File: src/rtl/fifo_stream_reader.sv
// Read-side consumer for the async FIFO: pops bytes under a 2-entry credit limit and
// re-presents them as a valid/ready byte stream with a per-packet last marker.
module fifo_stream_reader #(
  parameter int DATA_W    = 8,
  parameter int PKT_LEN   = 16,
  parameter int BUF_DEPTH = 2
) (
  input  logic              clk,
  input  logic              rst,
  input  logic              enable,
  input  logic [DATA_W-1:0] fifo_out,
  input  logic              fifo_empty,
  input  logic              fifo_almost_empty,
  output logic              fifo_r_en,
  output logic [DATA_W-1:0] m_data,
  output logic              m_valid,
  input  logic              m_ready,
  output logic              m_last,
  output logic [15:0]       byte_cnt,
  output logic [1:0]        dbg_state
);

  // Handshake: a byte transfers on every rising edge where m_valid & m_ready; once
  // m_valid rises, m_data/m_last hold until that transfer happens.

  typedef enum logic [1:0] {
    S_IDLE  = 2'd0,
    S_READ  = 2'd1,
    S_GUARD = 2'd2
  } state_t;

  localparam logic [1:0]  DEPTH_C  = 2'(BUF_DEPTH);
  localparam logic [15:0] LAST_IDX = 16'(PKT_LEN - 1);

  state_t            state_q, state_d;
  logic [DATA_W-1:0] mem_q [BUF_DEPTH];
  logic              head_q, tail_q;
  logic [1:0]        cnt_q;
  logic              inflight_q;
  logic [15:0]       pkt_idx_q;
  logic [15:0]       byte_cnt_q;

  logic       pop;
  logic [1:0] occ_free;
  logic       fetch_ok;
  logic       rd_en;

  assign m_valid   = (cnt_q != 2'd0);
  assign m_data    = mem_q[head_q];
  assign m_last    = m_valid & (pkt_idx_q == LAST_IDX);
  assign byte_cnt  = byte_cnt_q;
  assign dbg_state = state_q;
  assign fifo_r_en = rd_en;

  assign pop = m_valid & m_ready;
  // A pop in this cycle frees a slot in time for a read issued in this cycle.
  assign occ_free = cnt_q + {1'b0, inflight_q} - {1'b0, pop};
  assign fetch_ok = enable & ~fifo_empty & (occ_free < DEPTH_C);

  always_comb begin
    state_d = state_q;
    rd_en   = 1'b0;
    case (state_q)
      S_IDLE: begin
        if (fetch_ok) state_d = S_READ;
      end
      S_READ: begin
        // Gated live so enable, empty and credit take effect in the same cycle.
        rd_en = fetch_ok;
        if (fifo_almost_empty) state_d = S_GUARD;
        else if (!fetch_ok)    state_d = S_IDLE;
      end
      S_GUARD: begin
        state_d = S_IDLE;
      end
      default: state_d = S_IDLE;
    endcase
  end

  always_ff @(posedge clk or negedge rst) begin
    if (!rst) begin
      state_q    <= S_IDLE;
      head_q     <= 1'b0;
      tail_q     <= 1'b0;
      cnt_q      <= 2'd0;
      inflight_q <= 1'b0;
      pkt_idx_q  <= 16'd0;
      byte_cnt_q <= 16'd0;
      for (int i = 0; i < BUF_DEPTH; i++) mem_q[i] <= '0;
    end else begin
      state_q    <= state_d;
      inflight_q <= rd_en;
      cnt_q      <= cnt_q + {1'b0, inflight_q} - {1'b0, pop};
      if (inflight_q) begin
        mem_q[tail_q] <= fifo_out;
        tail_q        <= ~tail_q;
      end
      if (pop) begin
        head_q     <= ~head_q;
        byte_cnt_q <= byte_cnt_q + 16'd1;
        pkt_idx_q  <= (pkt_idx_q == LAST_IDX) ? 16'd0 : pkt_idx_q + 16'd1;
      end
    end
  end

endmodule
File: config.mk
export PLATFORM = ihp-sg13g2
export DESIGN_NAME = fifo_stream_reader
export DESIGN_NICKNAME = d
export VERILOG_FILES = /design/src/rtl/fifo_stream_reader.sv
export SDC_FILE = /design/constraint.sdc
export NUM_CORES = 1
export LEC_CHECK = 0
export ABC_AREA = 0
export BUFFER_PORTS_ARGS = -buffer_cell sg13g2_buf_2
export CAP_MARGIN = 40
export CORE_UTILIZATION = 51
export DETAILED_ROUTE_END_ITERATION = 7
export PLACE_DENSITY = 0.76
export SYNTH_ARGS = -nofsm -noshare
export SYNTH_HDL_FRONTEND = slang
export SYNTH_SLANG_ARGS = --single-unit
File: constraint.sdc
create_clock -name clk -period 2.9 [get_ports clk]
set_input_delay 0 -clock clk [delete_from_list [all_inputs] [get_ports clk]]
set_output_delay 0 -clock clk [all_outputs]
set_load 0.02 [all_outputs]
==> results.yml, run 1 <==
setup_path:
  cp_slowest_stage_delay_ps: 230
  r2r_start: "cnt_q[0]$_DFF_PN0_"
  critPathSlowestCell: "dfrbpq_1"
  r2r_end: "byte_cnt[12]$_DFFE_PN0P_"
  critPathArrivalTime_ps: 1540
  critPathKind: "reg -> reg"
  rr_worst_depth: 6
  cp.required_ps: 3020
  cp_max_fo: 8
  start_kind: "flip-flop"
  cpMostUsedCell: "buf_1"
  path_cells: "o21ai_1 > buf_1 > nor4_2 > buf_1 > nand4_1 > xnor2_1"
  ff2ff_setup_slack_ps: 1480
  critPathCaptureType: "flip-flop"
floorplanning:
  die_w_um: 127
  coreArea_sq_mm: 0.00797
  die_area_sq_mm: 0.0162
  num_rows: 23
  tap_cells: 0
  boundaryPins: 43
  die_h_um: 127
  start_util_pct: 54.3
synth:
  synth.area.top_cells: "dfrbpq_1 62%, mux2_1 10%, xnor2_1 9.1%"
  yosysTopAreaCell: "dfrbpq_1"
  synth_cell_types: 22
  syn_area_per_cell_sq_um: 23.0
  synthMuxAreaShare_pct: 10.5
  synth_xor_area_share_pct: 11.7
  synth_top_area_share_pct: 62.3
  yosys.area_share.simple_pct: 13.0
  yosysSeqAreaShare_pct: 62.3
  synth_compound_area_share_pct: 1.26
  syn-cell-area_sq_mm: 0.00433
  synth_comb_area_leader: "simple AND/OR/NAND/NOR gates"
  ys_warn_count: 1
  synth-seq-cells: 55
  yosys-top-cells-count: "55 x dfrbpq_1, 27 x xnor2_1, 25 x mux2_1"
  synthFlopType: "dfrbpq_1"
  synth.net_count: 202
  yosys.cell_count.top_type: "dfrbpq_1"
  netlist_instances: 188
cts:
  cts_buffers: 9
  cts_buffer_depth: 2
  insertion_delay_ps: 240
  cts.sinks: 55
  cts_resized: 0
  h-tree-depth: 3
  ctsRootBufferMaster: "buf_4"
  clk_pin_slew_ps: 50
  cts_tree: "built"
cells_and_area:
  nets: 274
  fin_cells: 259
  n_antenna_cell: 0
  drive_above_1_share_pct: 20.1
  area_delta_synth_final_pct: 17.3
sta:
  hold_viol_final: 0
  skew_ps: 3.60
  relSlewSlack_pct: 80.5
  tightest_slew_ps: 490
  setup_tns_ps: 0
  period_share_pct: 49.0
  layout_setup_ws_ps: 1480
  rsz0062_at_grt: "no"
  period_needed_ps: 1420
  finalMaxSlewViolations: 0
  drv_fanout: 0
  finalSetupViolations: 0
  max_freq_mhz: 704
power_and_ir_drop:
  power_frac_seq_pct: 65.8
  cellLeakagePower_nw: 214
  pwr-share-clk_pct: 12.5
  ir_drop_mv: 8.44
  finalPower_mw: 2.14
  p_comb_share_pct: 21.7
  switchingPower_uw: 462
  p_int_mw: 1.67
  swShare_pct: 21.6
  p_per_area_mw_per_mm2: 421
detailed_routing:
  drt_iter0_drc: 40
  first_pass_iters: 4
  drt-total-wl_um: 6330
  routed_via_density: 5.83
  antenna_left: 0
  num_vias: 1511
  drc_errors: 0
  wl_per_cell_um: 24.4
place:
  gp_congestion: 0.515
  io_buffer_count: 42
  placed_cells: 238
  hpwl_um: 4700
  post-place-ws_ps: 1510
global_routing:
  grt_max_degree: 9
  grt_overflow: 0
  track_usage_pct: 5.82
  grt_pass1_wl_um: 10300
  antenna_found_initial: 0
  grt_pass1_vias: 1685
outcome:
  status: "finished clean"
worst_hold_path:
  hold_depth: 4
  hp-class: "in -> reg"
  hold_start: "m_ready"
  min_to: "byte_cnt[1]$_DFFE_PN0P_"
run:
  cap_violations: 0
[worst max-delay path, delay by kind of cell, from the launching register on]
kind	cells	cell delay, ps
buffers and inverters	2	390
flip-flops	1	230
AND/OR/NAND/NOR	2	350
AO/OA/AOI/OAI	1	220
XOR/XNOR	1	110
[power by group through the flow]
stage | logic (mW) | registers (mW) | clock network (mW)
floorplan | 0.294 | 1.42 | 0
global placement | 0.458 | 1.42 | 0
detailed placement | 0.458 | 1.42 | 0
CTS | 0.473 | 1.41 | 0.274
global route | 0.503 | 1.43 | 0.301
finish | 0.463 | 1.41 | 0.267
[kinds of logic (layout without fill, tap and decap cells)]
logic type,after synthesis,in the layout
AND/OR/NAND/NOR,59,59
flip-flops,55,55
XOR/XNOR,35,35
multiplexers,25,25
buffers and inverters,8,79
AO/OA/AOI/OAI,6,6
[registers in the layout (all words and copies together) (netlist names)]
name / count
pkt_idx_q: 16
head_q: 1
mem_q: 16
cnt_q: 2
dbg_state: 2
byte_cnt: 16
tail_q: 1
inflight_q: 1
[routing by layer]
metal,up-vias,global-route usage [%],wire (um)
Metal4,0,0,34
Metal2,664,14.2,3310
Metal1,840,-,-
Metal5,-,0,0
Metal3,7,9.59,2980
[per-stage QoR]
step           instance area, sq um  hold WS (ps)  utilization, %
6_report                       5070          62.1            63.7
5_1_grt                        5070          54.3            63.7
4_1_cts                        5070          56.4            63.7
3_5_place_dp                   4760           162            59.7
3_3_place_gp                   4760           154            59.7
2_1_floorplan                  4330          82.0               -
[what timing repair did]
action                     CTS  global route
hold buffers                11             0
setup buffers                0             0
setup endpoints to repair    0             0
hold endpoints to repair    19             0
[worst max-delay path by stage]
stage	to	from	cells past startpoint
6_report	byte_cnt[12]$_DFFE_PN0P_	cnt_q[0]$_DFF_PN0_	6
5_1_grt	byte_cnt[12]$_DFFE_PN0P_	cnt_q[0]$_DFF_PN0_	6
4_1_cts	byte_cnt[12]$_DFFE_PN0P_	cnt_q[0]$_DFF_PN0_	6
3_5_place_dp	byte_cnt[12]$_DFFE_PN0P_	cnt_q[0]$_DFF_PN0_	6
3_3_place_gp	byte_cnt[12]$_DFFE_PN0P_	cnt_q[0]$_DFF_PN0_	6
2_1_floorplan	byte_cnt[15]$_DFFE_PN0P_	byte_cnt[0]$_DFFE_PN0P_	4
[layout by cell type (no fill, tap or decap), drive strengths merged]
| cell | count |
|---|---|
| a21oi | 2 |
| and2 | 3 |
| and3 | 3 |
| and4 | 2 |
| buf | 62 |
| dfrbpq | 55 |
| dlygate4sd3 | 11 |
| inv | 6 |
| mux2 | 25 |
| nand2 | 14 |
| nand2b | 1 |
| nand3 | 7 |
| nand4 | 9 |
| nor2 | 4 |
| nor2b | 5 |
| nor3 | 5 |
| nor4 | 5 |
| o21ai | 4 |
| or2 | 1 |
| xnor2 | 27 |
| xor2 | 8 |
[cell type report]
cell class                 count  area [sq um]
inverter                       5          27.2
timing repair buffer          64           640
clock buffer                   9           131
clock inverter                 1          5.44
sequential                    55          2690
multi-input combinational    125          1580
fill                         381          2900
Power figures use the tool's default switching activity.
==> inputs of run 2 (changes only) <==
==> constraint.sdc (replaced) <==
create_clock -name clk -period 1.5 [get_ports clk]
set_input_delay 0 -clock clk [delete_from_list [all_inputs] [get_ports clk]]
set_output_delay 0 -clock clk [all_outputs]
set_load 0.02 [all_outputs]
==> run 2 against run 1 <==
Critical endpoint is now byte_cnt[11]$_DFFE_PN0P_. Wire length is 5.5% higher. Non-clock buffer count is 2 higher. Global-route usage is 0.30 points higher. Setup slack worse by 1200 ps. Utilization is 0.18 points higher. Combinational power is 95% higher. Cell count is 0.77% higher. Via count is 2.2% higher. Total power is 94% higher.
==> results.yml, run 2 (synthesis results as in run 1) <==
detailed_routing:
  metal2_length_um: 3560
  drt-total-wl_um: 6680
  drc_errors: 0
  antenna_left: 0
  dr.max_layer_used: "Metal4"
  first_pass_iters: 4
  num_vias: 1544
  wl_per_cell_um: 25.6
  drt_iter0_drc: 52
  routed_via_density: 5.92
  wl_metal4_um: 55
  wl_metal3_um: 3060
power_and_ir_drop:
  finalPower_mw: 4.14
  p_per_area_mw_per_mm2: 813
  ir_drop_mv: 20.5
  cellLeakagePower_nw: 217
sta:
  setup_tns_ps: 0
  max_freq_mhz: 805
  hold_viol_final: 0
  period_share_pct: 82.8
  period_needed_ps: 1240
  skew_ps: 4.93
  relSlewSlack_pct: 86.7
  layout_setup_ws_ps: 257
  finalSetupViolations: 0
  finalMaxSlewViolations: 0
  rsz0062_at_grt: "no"
  drv_fanout: 0
  tightest_slew_ps: 334
place:
  gp_congestion: 0.513
  io_buffer_count: 42
  hpwl_um: 5040
  post-place-ws_ps: 277
floorplanning:
  tap_cells: 0
  num_rows: 23
  boundaryPins: 43
  start_util_pct: 54.3
  die_w_um: 127
  die_h_um: 127
  coreArea_sq_mm: 0.00797
  die_area_sq_mm: 0.0162
cts:
  cts_buffers: 9
  clk_pin_slew_ps: 50
  cts_resized: 0
  h-tree-depth: 3
  cts_buffer_depth: 2
  ctsRootBufferMaster: "buf_4"
  insertion_delay_ps: 230
  cts_tree: "built"
  cts.sinks: 55
setup_path:
  rr_worst_depth: 5
  critPathCaptureType: "flip-flop"
  r2r_start: "cnt_q[0]$_DFF_PN0_"
  cp.required_ps: 1610
  start_kind: "flip-flop"
  cp_max_fo: 7
  critPathKind: "reg -> reg"
  critPathArrivalTime_ps: 1350
  worstSetupStartpoint: "cnt_q[0]$_DFF_PN0_"
cells_and_area:
  mostFrequentLayoutCell: "dfrbpq_1"
  area_delta_synth_final_pct: 17.6
  n_antenna_cell: 0
  nets: 276
  final_cell_mix: "55 x dfrbpq_1, 42 x buf_2, 27 x xnor2_1"
  drive_above_1_share_pct: 19.9
global_routing:
  grt_max_degree: 9
  grt_overflow: 0
  grt_pass1_vias: 1663
  grt_pass1_wl_um: 10800
  track_usage_pct: 6.12
  antenna_found_initial: 0
worst_hold_path:
  hp-class: "in -> async"
run:
  cap_violations: 0
outcome:
  status: "finished clean"
## run 2: cell types whose count changed in the layout (fill, tap and decap cells not counted)
cell   previous run  this run
buf_1            11        13
## run 2: cell type report
cell class              instances  area, sq um
inverters                       5         27.2
fillers                       365         2880
clock buffers                   9          131
clock inverters                 1         5.44
repair buffers                 66          655
flip-flops and latches         55         2690
multi-input cells             125         1580
## run 2: worst paths after layout
check,end,slack (ps)
max,byte_cnt[11]$_DFFE_PN0P_,260
min,pkt_idx_q[10]$_DFFE_PN0P_,9
max reg2reg,byte_cnt[11]$_DFFE_PN0P_,260
min reg2reg,pkt_idx_q[15]$_DFFE_PN0P_,280
max in group asynchronous,mem_q[12]$_DFFE_PN0P_,1000
min in group clk,cnt_q[1]$_DFF_PN0_,70
## run 2: critical path, cell delays in order, from the launching register on
cell and delay, ps:
dfrbpq_1 230, o21ai_1 180, nor4_2 310, buf_1 180
nand3_1 110, xnor2_1 110
## run 2: per-stage QoR
step	std cells	utilization [%]	area [sq um]	hold WS, ps
3_3_place_gp	240	59.9	4770	154
3_5_place_dp	240	59.9	4770	162
2_1_floorplan	188	-	4330	82.0
6_report	261	63.9	5090	9.44
5_1_grt	261	63.9	5090	2.14
4_1_cts	261	63.9	5090	7.16
## run 2: power breakdown
part	total (mW)	switching, mW	internal, mW
clock	0.512	0.288	0.223
combinational	0.905	0.417	0.489
sequential	2.72	0.196	2.53
total	4.14	0.901	3.24
## run 2: repair_timing
item	4_1_cts	5_1_grt
endpoints found under the hold margin	19	0
setup buffers	0	0
hold buffers	11	0
## run 2: per-layer routing
layer | global-route usage, % | up-vias
Metal1 | - | 840
Metal2 | 15.3 | 694
Metal3 | 9.75 | 10
Metal4 | 0.0883 | 0
Metal5 | 0 | -
